## config.mk

```make
export PLATFORM = ihp-sg13g2
export DESIGN_NAME = rx_unstuff_shifter
export DESIGN_NICKNAME = d
export VERILOG_FILES = /design/src/rtl/rx_unstuff_shifter.sv
export SDC_FILE = /design/constraint.sdc
export NUM_CORES = 1
export LEC_CHECK = 0
export BUFFER_PORTS_ARGS = -buffer_cell sg13g2_buf_4
export CORE_AREA = 18 18 81 84
export CTS_CLUSTER_DIAMETER = 150
export DETAILED_ROUTE_END_ITERATION = 10
export DIE_AREA = 0 0 99 102
export HOLD_SLACK_MARGIN = 0.1
export PLACE_DENSITY = 0.8
export SLEW_MARGIN = 20
export SYNTH_ARGS = -nofsm -noshare
export SYNTH_HDL_FRONTEND = slang
export SYNTH_SLANG_ARGS = --single-unit
export TNS_END_PERCENT = 1
```

## constraint.sdc

```tcl
create_clock -name clk -period 1.47 [get_ports clk]
set_input_delay 0.294 -clock clk [delete_from_list [all_inputs] [get_ports clk]]
set_output_delay 0.294 -clock clk [all_outputs]
set_load 0.1 [all_outputs]
```

## src/rtl/rx_unstuff_shifter.sv

```systemverilog
// USB receive bit unstuffer and byte assembler. It sits after the NRZI decoder.
// It drops stuffed zeros, packs bits LSB-first and flags stuffing and alignment errors.
module rx_unstuff_shifter #(
  parameter int DATA_W    = 8,
  parameter int STUFF_LEN = 6
) (
  input  logic              clk,
  input  logic              n_rst,
  input  logic              d_orig,
  input  logic              shift_enable,
  input  logic              eop,
  output logic [DATA_W-1:0] rcv_data,
  output logic              byte_done,
  output logic              stuff_err,
  output logic              align_err
);

  localparam int BW = (DATA_W > 1) ? $clog2(DATA_W) : 1;
  localparam int OW = $clog2(STUFF_LEN + 1);

  localparam logic [BW-1:0] BIT_LAST  = BW'(DATA_W - 1);
  localparam logic [OW-1:0] ONES_FULL = OW'(STUFF_LEN);

  logic [DATA_W-1:0] r_sr;
  logic [BW-1:0]     r_bit_cnt;
  logic [OW-1:0]     r_ones_cnt;

  logic [DATA_W-1:0] w_sr_next;
  logic              w_stuff_slot;
  logic              w_word_end;

  assign w_sr_next    = {d_orig, r_sr[DATA_W-1:1]};
  assign w_stuff_slot = (r_ones_cnt == ONES_FULL);
  assign w_word_end   = (r_bit_cnt == BIT_LAST);

  // Assembly state and registered status pulses; eop outranks a coincident strobe.
  always_ff @(posedge clk or negedge n_rst) begin
    if (!n_rst) begin
      r_sr       <= '0;
      r_bit_cnt  <= '0;
      r_ones_cnt <= '0;
      rcv_data   <= '0;
      byte_done  <= 1'b0;
      stuff_err  <= 1'b0;
      align_err  <= 1'b0;
    end else begin
      byte_done <= 1'b0;
      stuff_err <= 1'b0;
      align_err <= 1'b0;
      if (eop) begin
        align_err  <= (r_bit_cnt != '0);
        r_sr       <= '0;
        r_bit_cnt  <= '0;
        r_ones_cnt <= '0;
      end else if (shift_enable) begin
        if (w_stuff_slot) begin
          // The stuff bit itself never reaches the word; a 1 here is a violation.
          r_ones_cnt <= '0;
          stuff_err  <= d_orig;
        end else begin
          r_sr       <= w_sr_next;
          r_ones_cnt <= d_orig ? (r_ones_cnt + OW'(1)) : '0;
          if (w_word_end) begin
            r_bit_cnt <= '0;
            rcv_data  <= w_sr_next;
            byte_done <= 1'b1;
          end else begin
            r_bit_cnt <= r_bit_cnt + BW'(1);
          end
        end
      end else begin
        r_sr       <= r_sr;
        r_bit_cnt  <= r_bit_cnt;
        r_ones_cnt <= r_ones_cnt;
      end
    end
  end

endmodule
```

### Yosys cells after proc, flatten, opt, wreduce, memory -nomap -nowiden

Cells that the tools add are included.

| operators by class | value |
|---|---|
| add/sub/neg operators | 2 |
| equality and inequality tests | 3 |
| mux-type cells | 19 |
| bitwise operators | 2 |
| reductions and logical operators | 4 |

Operators by type and width:

| operator | number |
|---|---|
| 2-to-1 mux 3 bit | 8 |
| 2-to-1 mux 8 bit | 3 |
| 2-to-1 mux 1 bit | 8 |
| adder 3 x 1 -> 3 bit, second input constant | 2 |
| equality test 3 bit, second input constant | 2 |
| AND reduction 4 bit | 1 |
| nonzero test 3 bit | 1 |
| != test 2 bit, second input constant | 1 |
| inverter 1 bit | 2 |
| AND reduction 2 bit | 1 |
| nonzero test 2 bit | 1 |

| word-level totals | value |
|---|---|
| flip-flop bits (word level) | 25 |
| input port bits | 5 |
| output and inout bits | 11 |
| word-level logic and storage cells | 37 |

### Logic depth before layout (Yosys ltp)

Gate-level depths: netlist of the first run.

| depth | value |
|---|---|
| depth after elaboration | 5 |
| gate-level depth with buffers | 5 |
| depth with buffers taken out | 3 |

### Worst setup path after synthesis of the first run

Ideal clock, no wire load.

| path | value |
|---|---|
| kind | input to register |
| start point | input port eop |
| end point | register rcv_data[0] |
| setup time | 0.124 ns |
| arrival time | 0.765 ns |
| required time | 1.346 ns |
| slack | 0.582 ns |
| cell stages on the path | 5 |
| buffers on the path | 2 |
| path through | buf_4 -> inv_1 -> nand4_1 -> buf_4 -> mux2_1 |

| on the way | value |
|---|---|
| cells in the longest elaborated chain, start to end | 2 |

RTL lines:

| element | line | text |
|---|---|---|
| from (decl) | 11 | `input logic eop,` |
| inverter 1 bit (no source line) | - |  |
| AND reduction 4 bit (no source line) | - |  |
| to (signal assigned) | 65 | `rcv_data <= w_sr_next;` |
| to (decl) | 12 | `output logic [DATA_W-1:0] rcv_data,` |

Every way passes these cells.
A chain may end at the register's enable or synchronous reset.

### Worst setup path in the final report of the first run

| path | value |
|---|---|
| start point | register r_ones_cnt[1] |
| end point | register rcv_data[0] |

| on the way | value |
|---|---|
| cells in the longest elaborated chain, start to end | 3 |

RTL lines:

| element | line | text |
|---|---|---|
| from (decl) | 26 | `logic [OW-1:0] r_ones_cnt;` |
| from (signal assigned) | 62 | `r_ones_cnt <= d_orig ? (r_ones_cnt + OW'(1)) : '0;` |
| from (signal assigned) | 74 | `r_ones_cnt <= r_ones_cnt;` |
| equality test 3 bit | 33 | `assign w_stuff_slot = (r_ones_cnt == ONES_FULL);` |
| inverter 1 bit (no source line) | - |  |
| AND reduction 4 bit (no source line) | - |  |

Every way passes these cells.

==> summary.md, run 1 <==
| Metric | Value |
|---|---|
| Chip width | 99 um |
| Synth top area cells | dfrbpq_1 61%, mux2_1 17%, nor2b_1 7.1% |
| Final non-filler cell total | roughly 110 |
| Clock sinks | 24 |
| DP Wirelength | between 2 and 2.5 mm |
| Drt wl/cell | roughly 25 um |
| Max-fanout violation count | 0 |
| # IOs | 16 |
| Worst Setup End Kind | register |
| Total Routed Length | about 2.8 mm |
| Clk network pwr share | 16.6% |
| Die Area | 10,100 um^2 |
| Least-Margin Pin Slew | 0.237 ns |
| Post-synth top area share | between 60% and 70% |
| Number of port buffers | 15 |
| Critical Path RT | around 1.5 ns |
| Setup Skew | around 0.011 ns |
| Via Count | approximately 710 |
| Count leader, synth | dfrbpq_1 |
| Crit path DAT | ~1.2 ns |
| Initial antenna violation count | 0 |
| Fin crit period | ~1.2 ns |
| Largest area contributor in the netlist | dfrbpq_1 |
| Worst VDD drop | between 1.5 and 2 mV |
| Int Power | between 900 and 1000 uW |
| Drt via density | between 6 and 7 |
| Critical path class | register to register |
| Sw frac | 14.6% |
| Fmax | between 800 and 900 MHz |
| Pre-Repair DR Iteration Count | 4 |
| CTS max path bufs | 2 |
| Grt ovf | 0 |
| Die height | just over 100 um |
| Final Max Slew Viols | 0 |
| Share of cells above drive strength 1 | between 10% and 20% |
| Fin. Hold Viols | 0 |
| First-pass GRT wire length | approximately 4.8 mm |
| Reg power frac | about 78% |
| Vias in the first global route | 779 |
| Cts hold-fix bufs | 0 |
| Syn Nets | 93 |
| Psw | between 150 and 200 uW |
| Setup crit start kind | register |
| Synthesis Warnings | 1 |
| Residual DRC | 0 |
| Cell variety after synth | 20 |
| # rows | 17 |
| Placed Cells | approximately 110 |
| Gate power share | under 10% |
| Final period util | between 70% and 80% |
| Setup TNS | 0 ns |
| Tapcell Cnt | 0 |
| Post-CTS Setup Repair Bufs | 0 |
| Worst Hold Class | primary input to async pin |
| List of most frequent post-synthesis cells | 24 x dfrbpq_1, 18 x mux2_1, 15 x nor2b_1 |
| Setup Viol. Count Final | 0 |
| Ant diodes | 0 |
| Largest net degree at the start of global routing | 9 |
| Syn Area/Cell | about 22 um^2 |
| Tot GR Track Use | under 10% |
| CTS tree | done |
| Routed Antenna Nets | 0 |
| Root Driver | buf_2 |
| CTS clock-pin slew for the worst setup and hold paths | roughly 0.070 ns |
| CTS resizes | 0 |
| Starting Density | 47.9% |
| CTS buffer count | 5 |
| H-tree depth | 2 |
| Skew-Pair Late Insertion Delay | between 0.15 and 0.2 ns |
| 1st-iter DRT viols | 53 |
| PwrDens | around 530 nW/um^2 |
| Synth Flop Type | dfrbpq_1 |
| Number of max-cap violations | 0 |
| Status | completed |
| P_leak | between 0.1 and 0.15 uW |
| Max_slew headroom | approximately nine tenths |
| Routability congestion estimate from global placement | around 0.44 |
| Worst-path fanout max | 8 |
| Synthesized cell area | around 1900 um^2 |
| Flop and latch count out of synthesis | 24 |
| Core Region | 4010 um^2 |
| Fin nets | 118 |
| Part of the Yosys area used for sequential elements | 61.2% |
| Unrepaired setup endpoints after global routing | no |
| Area grow syn2layout | 14.1% |
| Fill cells | ~200 |
| Mapped Cells | roughly 90 |
per-stage QoR:
step	util, %	area [um^2]	total power [uW]	setup slack (ns)	hold WS [ns]
detailed placement	53.5	2140	979	0.350	0.307
floorplan	-	1920	952	0.582	0.297
global route	54.6	2190	1190	0.267	0.265
finish	54.6	2190	1160	0.310	0.282
CTS	54.6	2190	1160	0.335	0.273
global placement	53.5	2140	977	0.410	0.305
worst max-delay path, stage by stage (launching register included):
cell	delay [ns]
dfrbpq_1	0.25
nand3b_1	0.23
nand4_1	0.14
buf_1	0.22
mux2_1	0.21
flip-flops by register name, summed over array words and instances, names as in the netlist:
name        cells
byte_done       1
stuff_err       1
rcv_data        8
r_ones_cnt      3
r_sr            7
r_bit_cnt       3
align_err       1
layout by cell type, fill, tap and decap left out, types with 2 or more instances in the layout:
cell type / instances
inv_1: 3
nor2b_1: 15
mux2_1: 18
buf_4: 15
buf_2: 5
nor2_1: 4
nand2_1: 4
nand3_1: 3
dfrbpq_1: 24
buf_1: 6
a21oi_1: 3
nand4_1: 2
layer usage:
| metal | track usage, % | vias to the layer above | wire length [um] |
|---|---|---|---|
| Metal1 | - | 365 | - |
| Metal2 | 11.4 | 323 | 1610 |
| Metal3 | 6.35 | 21 | 1140 |
| Metal5 | 0 | - | 0 |
| Metal4 | 0.0940 | 0 | 60 |
final cells by class:
class / instances / area [um^2] / area share, %
clock buffers: 5 / 45.4 / 2.07
inverters: 3 / 16.3 / 0.746
multi-input cells: 58 / 691 / 31.6
flip-flops and latches: 24 / 1180 / 53.7
repair buffers: 21 / 261 / 11.9
power by group through the flow:
stage / sequential [uW] / clock, uW / combinational, uW
5_1_grt: 897 / 219 / 70.9
4_1_cts: 897 / 195 / 65.1
2_1_floorplan: 922 / 0 / 30.7
3_3_place_gp: 914 / 0 / 62.9
3_5_place_dp: 915 / 0 / 64.8
6_report: 898 / 192 / 65.2
cells by family after synthesis:
logic type | Yosys count | share of synthesized area, %
AOI/OAI and AO/OA | 5 | 2.46
buffers and inverters | 6 | 2.74
DFF | 24 | 61.2
muxes | 18 | 17.0
and+or+nand+nor | 35 | 16.5
path summary, 6_finish.rpt:
check | end | slack, ns | cells past startpoint | startpoint
min in group clk | stuff_err | 0.28 | 3 | d_orig
min | rcv_data[4] | 0.28 | 1 | n_rst
max reg2reg | rcv_data[0] | 0.31 | 4 | r_ones_cnt[1]
min reg2reg | rcv_data[1] | 0.33 | 1 | rcv_data[1]
max | rcv_data[0] | 0.31 | 4 | r_ones_cnt[1]
max in group asynchronous | r_bit_cnt[0] | 0.89 | 2 | n_rst
(Power assumes the default switching activity.)
==> run 2, diff against run 1 <==
==> constraint.sdc (replaced) <==
create_clock -name clk -period 1.15 [get_ports clk]
set_input_delay 0.23 -clock clk [delete_from_list [all_inputs] [get_ports clk]]
set_output_delay 0.23 -clock clk [all_outputs]
set_load 0.1 [all_outputs]
==> summary.md, run 2 (synthesized netlist as in run 1, its figures left out) <==
| Metric | Value |
|---|---|
| Tapcell Cnt | 0 (unchanged) |
| Fill cells | 215 (+4.4%) |
| Placed Cells | 106 (unchanged) |
| Routability congestion estimate from global placement | 0.440 (-0.39%) |
| Chip width | 99 um (unchanged) |
| Setup crit start kind | register |
| DP Wirelength | 2.22 mm (about the same) |
| Worst VDD drop | 1.55 mV (-22%) |
| Fin crit period | 1.05 ns (-0.110 ns) |
| Max-fanout violation count | 0 (unchanged) |
| Root Driver | buf_2 |
| Total Routed Length | 2.86 mm (+1.6%) |
| Largest regs | rcv_data: 8 flops, r_sr: 7 flops |
| Reg power frac | 77.9% (+0.2 points) |
| Ant diodes | 0 (unchanged) |
| Clock sinks | 24 (unchanged) |
| Final Max Slew Viols | 0 (unchanged) |
| Worst Hold Class | primary input to register |
| P_leak | 0.125 uW (-2.4%) |
| Worst Setup End Kind | register |
| Number of port buffers | 15 (unchanged) |
| Commonest non-fill, non-tap cell in the layout | dfrbpq_1 |
| Max_slew headroom | 90.5% (about the same) |
| Final period util | 91.3% (+12 points) |
| Cts hold-fix bufs | 0 (unchanged) |
| Gate power share | 5.5% (about the same) |
| Setup TNS | 0 ns (unchanged) |
| CTS max path bufs | 2 (unchanged) |
| Drt via density | 6.31 (-1.3%) |
| Psw | 213 uW (+26%) |
| Drt wl/cell | 25.8 um (+1.6%) |
| Core Region | 4010 um^2 (unchanged) |
| Max FFs per register | 8 (unchanged) |
| Int Power | 1260 uW (+28%) |
| CTS tree | done |
| Worst-path fanout max | 8 (unchanged) |
| Tot GR Track Use | 4.31% (-0.031 points) |
| CTS resizes | 0 (unchanged) |
| Grt ovf | 0 (unchanged) |
| Final non-filler cell total | 111 (unchanged) |
| Pre-Repair DR Iteration Count | 4 (unchanged) |
| Skew-Pair Late Insertion Delay | 0.20 ns (about the same) |
| Reg with most FFs | rcv_data |
| Share of cells above drive strength 1 | 19.8% (+0.90 points) |
| Number of max-cap violations | 0 (unchanged) |
| Status | completed |
| Residual DRC | 0 (unchanged) |
| Starting Density | 47.9% (unchanged) |
| First-pass GRT wire length | 4.69 mm (-3.0%) |
| Critical Path RT | 1.23 ns (-0.31 ns) |
| Initial antenna violation count | 0 (unchanged) |
| Setup Skew | 0.00609 ns (-0.00444 ns) |
| Fin. Hold Viols | 0 (unchanged) |
| Die Area | 10,100 um^2 (unchanged) |
| Unrepaired setup endpoints after global routing | no |
| CTS buffer count | 5 (unchanged) |
| Sw frac | 14.4% (-0.15 points) |
| Critical path class | register to register |
| Setup Viol. Count Final | 0 (unchanged) |
| Area grow syn2layout | 14.9% |
| Clk network pwr share | 16.6% (about the same) |
| Crit path DAT | 1.13 ns (-0.10 ns) |
| H-tree depth | 2 (unchanged) |
| # rows | 17 (unchanged) |
| Vias in the first global route | 753 (-3.3%) |
| Largest net degree at the start of global routing | 9 (unchanged) |
| Via Count | 700 (-1.3%) |
| # IOs | 16 (unchanged) |
| PwrDens | 668 nW/um^2 (+27%) |
| 1st-iter DRT viols | 56 (+5.7%) |
| Die height | 102 um (unchanged) |
| Fmax | 952 MHz (+10%) |
| Routed Antenna Nets | 0 (unchanged) |
| Fin nets | 118 (unchanged) |
| Post-CTS Setup Repair Bufs | 0 (unchanged) |
| Least-Margin Pin Slew | 0.238 ns (+0.00105 ns) |
| CTS clock-pin slew for the worst setup and hold paths | 0.07 ns (about the same) |
| Commonest cells after routing, fill and taps aside | 24 x dfrbpq_1, 18 x mux2_1, 15 x nor2b_1, 15 x buf_4 |
==> run 2: cell types whose count changed in the layout (fill, tap and decap cells not counted) <==
cell,before,now
buf_1,6,5
buf_8,0,1
==> run 2: final timing paths <==
path,startpoint,end,slack (ns),cells after the start
setup / recovery,r_ones_cnt[0],rcv_data[3],0.1,4
hold / removal,d_orig,stuff_err,0.21,3
setup reg to reg,r_ones_cnt[0],rcv_data[3],0.1,4
hold reg to reg,r_sr[5],rcv_data[4],0.32,1
max in group asynchronous,n_rst,r_sr[6],0.62,2
min in group asynchronous,n_rst,rcv_data[5],0.23,1
==> run 2: critical path: stages (launching register included) <==
cell      delay (ns)
dfrbpq_1        0.23
nand3b_1        0.15
nand4_1         0.26
buf_8           0.16
mux2_1          0.14
==> run 2: through the flow <==
step	utilization (%)	instance area, um^2	total power (uW)	setup WS, ns	hold slack, ns
after CTS	55.0	2210	1480	0.109	0.216
after floorplan	-	1920	1220	0.296	0.297
after global routing	55.0	2210	1510	0.0259	0.211
after global placement	53.9	2160	1250	0.189	0.307
final	55.0	2210	1470	0.0996	0.212
after detailed placement	53.9	2160	1250	0.144	0.312
==> run 2: area by class of cell <==
class	count	area, um^2	share of cell area (%)
Sequential cell	24	1180	53.3
Multi-Input combinational cell	58	691	31.3
Inverter	3	16.3	0.740
Clock buffer	5	45.4	2.06
Timing Repair Buffer	21	278	12.6
==> run 2: per-layer routing <==
metal	wire, um	vias up	GRT usage (%)
Metal1	-	367	-
Metal2	1670	311	12.1
Metal3	1090	22	5.76
Metal4	101	0	0
Metal5	0	-	0
==> run 2: power groups by stage <==
stage | Clock [uW] | Combinational (uW) | Sequential, uW
3_5_place_dp | 0 | 82.1 | 1170
3_3_place_gp | 0 | 80.7 | 1170
5_1_grt | 277 | 89.1 | 1150
2_1_floorplan | 0 | 39.2 | 1180
4_1_cts | 249 | 82.6 | 1150
6_report | 245 | 81.8 | 1150
==> run 3, diff against run 2 <==
--- a/config.mk
+++ b/config.mk
@@ -6,12 +6,12 @@
 export NUM_CORES = 1
 export LEC_CHECK = 0
 export BUFFER_PORTS_ARGS = -buffer_cell sg13g2_buf_4
-export CORE_AREA = 18 18 81 84
+export CORE_UTILIZATION = 39
 export CTS_CLUSTER_DIAMETER = 150
 export DETAILED_ROUTE_END_ITERATION = 10
-export DIE_AREA = 0 0 99 102
+export GPL_TIMING_DRIVEN = 0
 export HOLD_SLACK_MARGIN = 0.1
-export PLACE_DENSITY = 0.8
+export PLACE_DENSITY = 0.67
 export SLEW_MARGIN = 20
 export SYNTH_ARGS = -nofsm -noshare
 export SYNTH_HDL_FRONTEND = slang
==> summary.md, run 3 (synthesized netlist as in run 1, its figures left out) <==
| Metric | Value |
|---|---|
| Final total power | 1560 uW (+5.6%) |
| # rows | 18 (+1) |
| Max-fanout violation count | 0 (unchanged) |
| Unrepaired setup endpoints after global routing | no |
| Max FFs per register | 8 (unchanged) |
| Final period util | 92.1% (+0.74 points) |
| Worst path cell trace | and3_1, nand4_1, buf_4, buf_2, mux2_1 |
| Critical Path RT | 1.22 ns (about the same) |
| Commonest non-fill, non-tap cell in the layout | dfrbpq_1 |
| Crit path DAT | 1.13 ns (about the same) |
| Worst VDD drop | 1.84 mV (+18%) |
| CTS max path bufs | 2 (unchanged) |
| Fin crit period | 1.06 ns (+0.00849 ns) |
| Number of port buffers | 14 (-1) |
| Fin nets | 122 (+3.4%) |
| Worst Setup End Kind | register |
| Root Driver | buf_4 |
| Core Region | 4740 um^2 (+18%) |
| Drt via density | 5.89 (-6.6%) |
| Residual DRC | 0 (unchanged) |
| # IOs | 16 (unchanged) |
| Cts hold-fix bufs | 0 (unchanged) |
| Area grow syn2layout | 17.5% |
| DP Wirelength | 2.15 mm (-3.3%) |
| First-pass GRT wire length | 4.59 mm (-2.2%) |
| PwrDens | 691 nW/um^2 (+3.3%) |
| Drt wl/cell | 23.9 um (-7.1%) |
| Reg with most FFs | rcv_data |
| Worst Hold Class | primary input to register |
| Hold slack | 0.219 ns (+0.00737 ns) |
| Number of max-cap violations | 0 (unchanged) |
| Final non-filler cell total | 115 (+3.6%) |
| Tot GR Track Use | 3.92% (-0.39 points) |
| Status | completed |
| Clock sinks | 24 (unchanged) |
| Initial antenna violation count | 0 (unchanged) |
| CTS buffer count | 5 (unchanged) |
| Pre-Repair DR Iteration Count | 4 (unchanged) |
| Slowest-stage cell, CP | dfrbpq_1 |
| Fmax | 944 MHz (-0.80%) |
| Die Area | 11,100 um^2 (+9.5%) |
| Total Routed Length | 2.75 mm (-3.7%) |
| Share of cells above drive strength 1 | 20.0% (+0.18 points) |
| Largest net degree at the start of global routing | 9 (unchanged) |
| H-tree depth | 2 (unchanged) |
| 1st-iter DRT viols | 56 (unchanged) |
| Least-Margin Pin Slew | 0.232 ns (-0.00671 ns) |
| Placed Cells | 109 (+2.8%) |
| Worst-path fanout max | 8 (unchanged) |
| Routability congestion estimate from global placement | 0.449 (+2.2%) |
| Setup Skew | 0.00500 ns (-0.00109 ns) |
| CTS tree | done |
| Setup crit start kind | register |
| Max_slew headroom | 90.8% (+0.27 points) |
| Commonest cells after routing, fill and taps aside | 24 x dfrbpq_1, 21 x buf_4, 18 x mux2_1 |
| Vias in the first global route | 722 (-4.1%) |
| Tapcell Cnt | 0 (unchanged) |
| Chip width | 105 um (+6.2%) |
| Setup Viol. Count Final | 0 (unchanged) |
| Die height | 105 um (+3.1%) |
| CTS clock-pin slew for the worst setup and hold paths | 0.04 ns (-0.03 ns) |
| Routed Antenna Nets | 0 (unchanged) |
| Crit-path max cell delay | 0.24 ns (-0.02 ns) |
| Fin. Hold Viols | 0 (unchanged) |
| Via Count | 677 (-3.3%) |
| Skew-Pair Late Insertion Delay | 0.19 ns (about the same) |
| Final Util | 47.6% (-7.4 points) |
| Ant diodes | 0 (unchanged) |
| Grt ovf | 0 (unchanged) |
| P_leak | 0.170 uW (+36%) |
| Critical path class | register to register |
| Final Max Slew Viols | 0 (unchanged) |
| Largest regs | rcv_data: 8 flops, r_sr: 7 flops |
| Starting Density | 40.5% (-7.3 points) |
[run 3: changes by cell type in the layout (fill, tap and decap cells not counted), sizes merged]
cell,before,now
buf,26,30
[run 3: what timing repair did]
action,CTS,global route
setup buffers,0,1
gates resized for setup,1,0
endpoints found under the setup margin,7,7
hold endpoints to repair,0,0
pin swaps,0,1
[run 3: path summary, 6_finish.rpt]
kind                         startpoint           to  slack, ns  cells past startpoint
hold / removal                   d_orig    stuff_err       0.22                      3
setup / recovery           r_bit_cnt[0]  rcv_data[5]       0.09                      5
min in group asynchronous         n_rst  rcv_data[5]       0.37                      2
hold reg to reg                 r_sr[1]  rcv_data[0]       0.32                      1
setup reg to reg           r_bit_cnt[0]  rcv_data[5]       0.09                      5
max in group asynchronous         n_rst  rcv_data[0]       0.48                      3
[run 3: power by group]
| part | switching [uW] | internal, uW | total, uW |
|---|---|---|---|
| Sequential | 8.38 | 1150 | 1150 |
| Clock | 159 | 160 | 319 |
| Combinational | 47.1 | 36.7 | 83.9 |
[run 3: metal layers]
| metal | vias up | track usage [%] | wire [um] |
|---|---|---|---|
| Metal1 | 376 | - | - |
| Metal2 | 297 | 10.1 | 1510 |
| Metal3 | 4 | 6.12 | 1200 |
| Metal4 | 0 | 0 | 40 |
| Metal5 | - | 0 | 0 |
[run 3: through the flow]
stage | setup slack [ns] | TNS (ns) | cell area, um^2
2_1_floorplan | 0.296 | 0 | 1920
3_3_place_gp | 0.212 | 0 | 2120
3_5_place_dp | -0.149 | -1.01 | 2170
4_1_cts | 0.0466 | 0 | 2250
5_1_grt | 0.0233 | 0 | 2260
6_report | 0.0911 | 0 | 2260
[run 3: cell type report]
cell class	count	area, um^2
plain buffers	3	36.3
fillers	262	2480
flip-flops and latches	24	1180
repair buffers	22	263
clock buffers	5	72.6
multi-input cells	58	691
inverters	3	16.3
[run 3: critical path: cells and delay by family, from the launching register on]
family        cells  cell delay, ns
flops             1            0.24
simple gates      2            0.29
mux               1            0.16
buf+inv           2            0.26
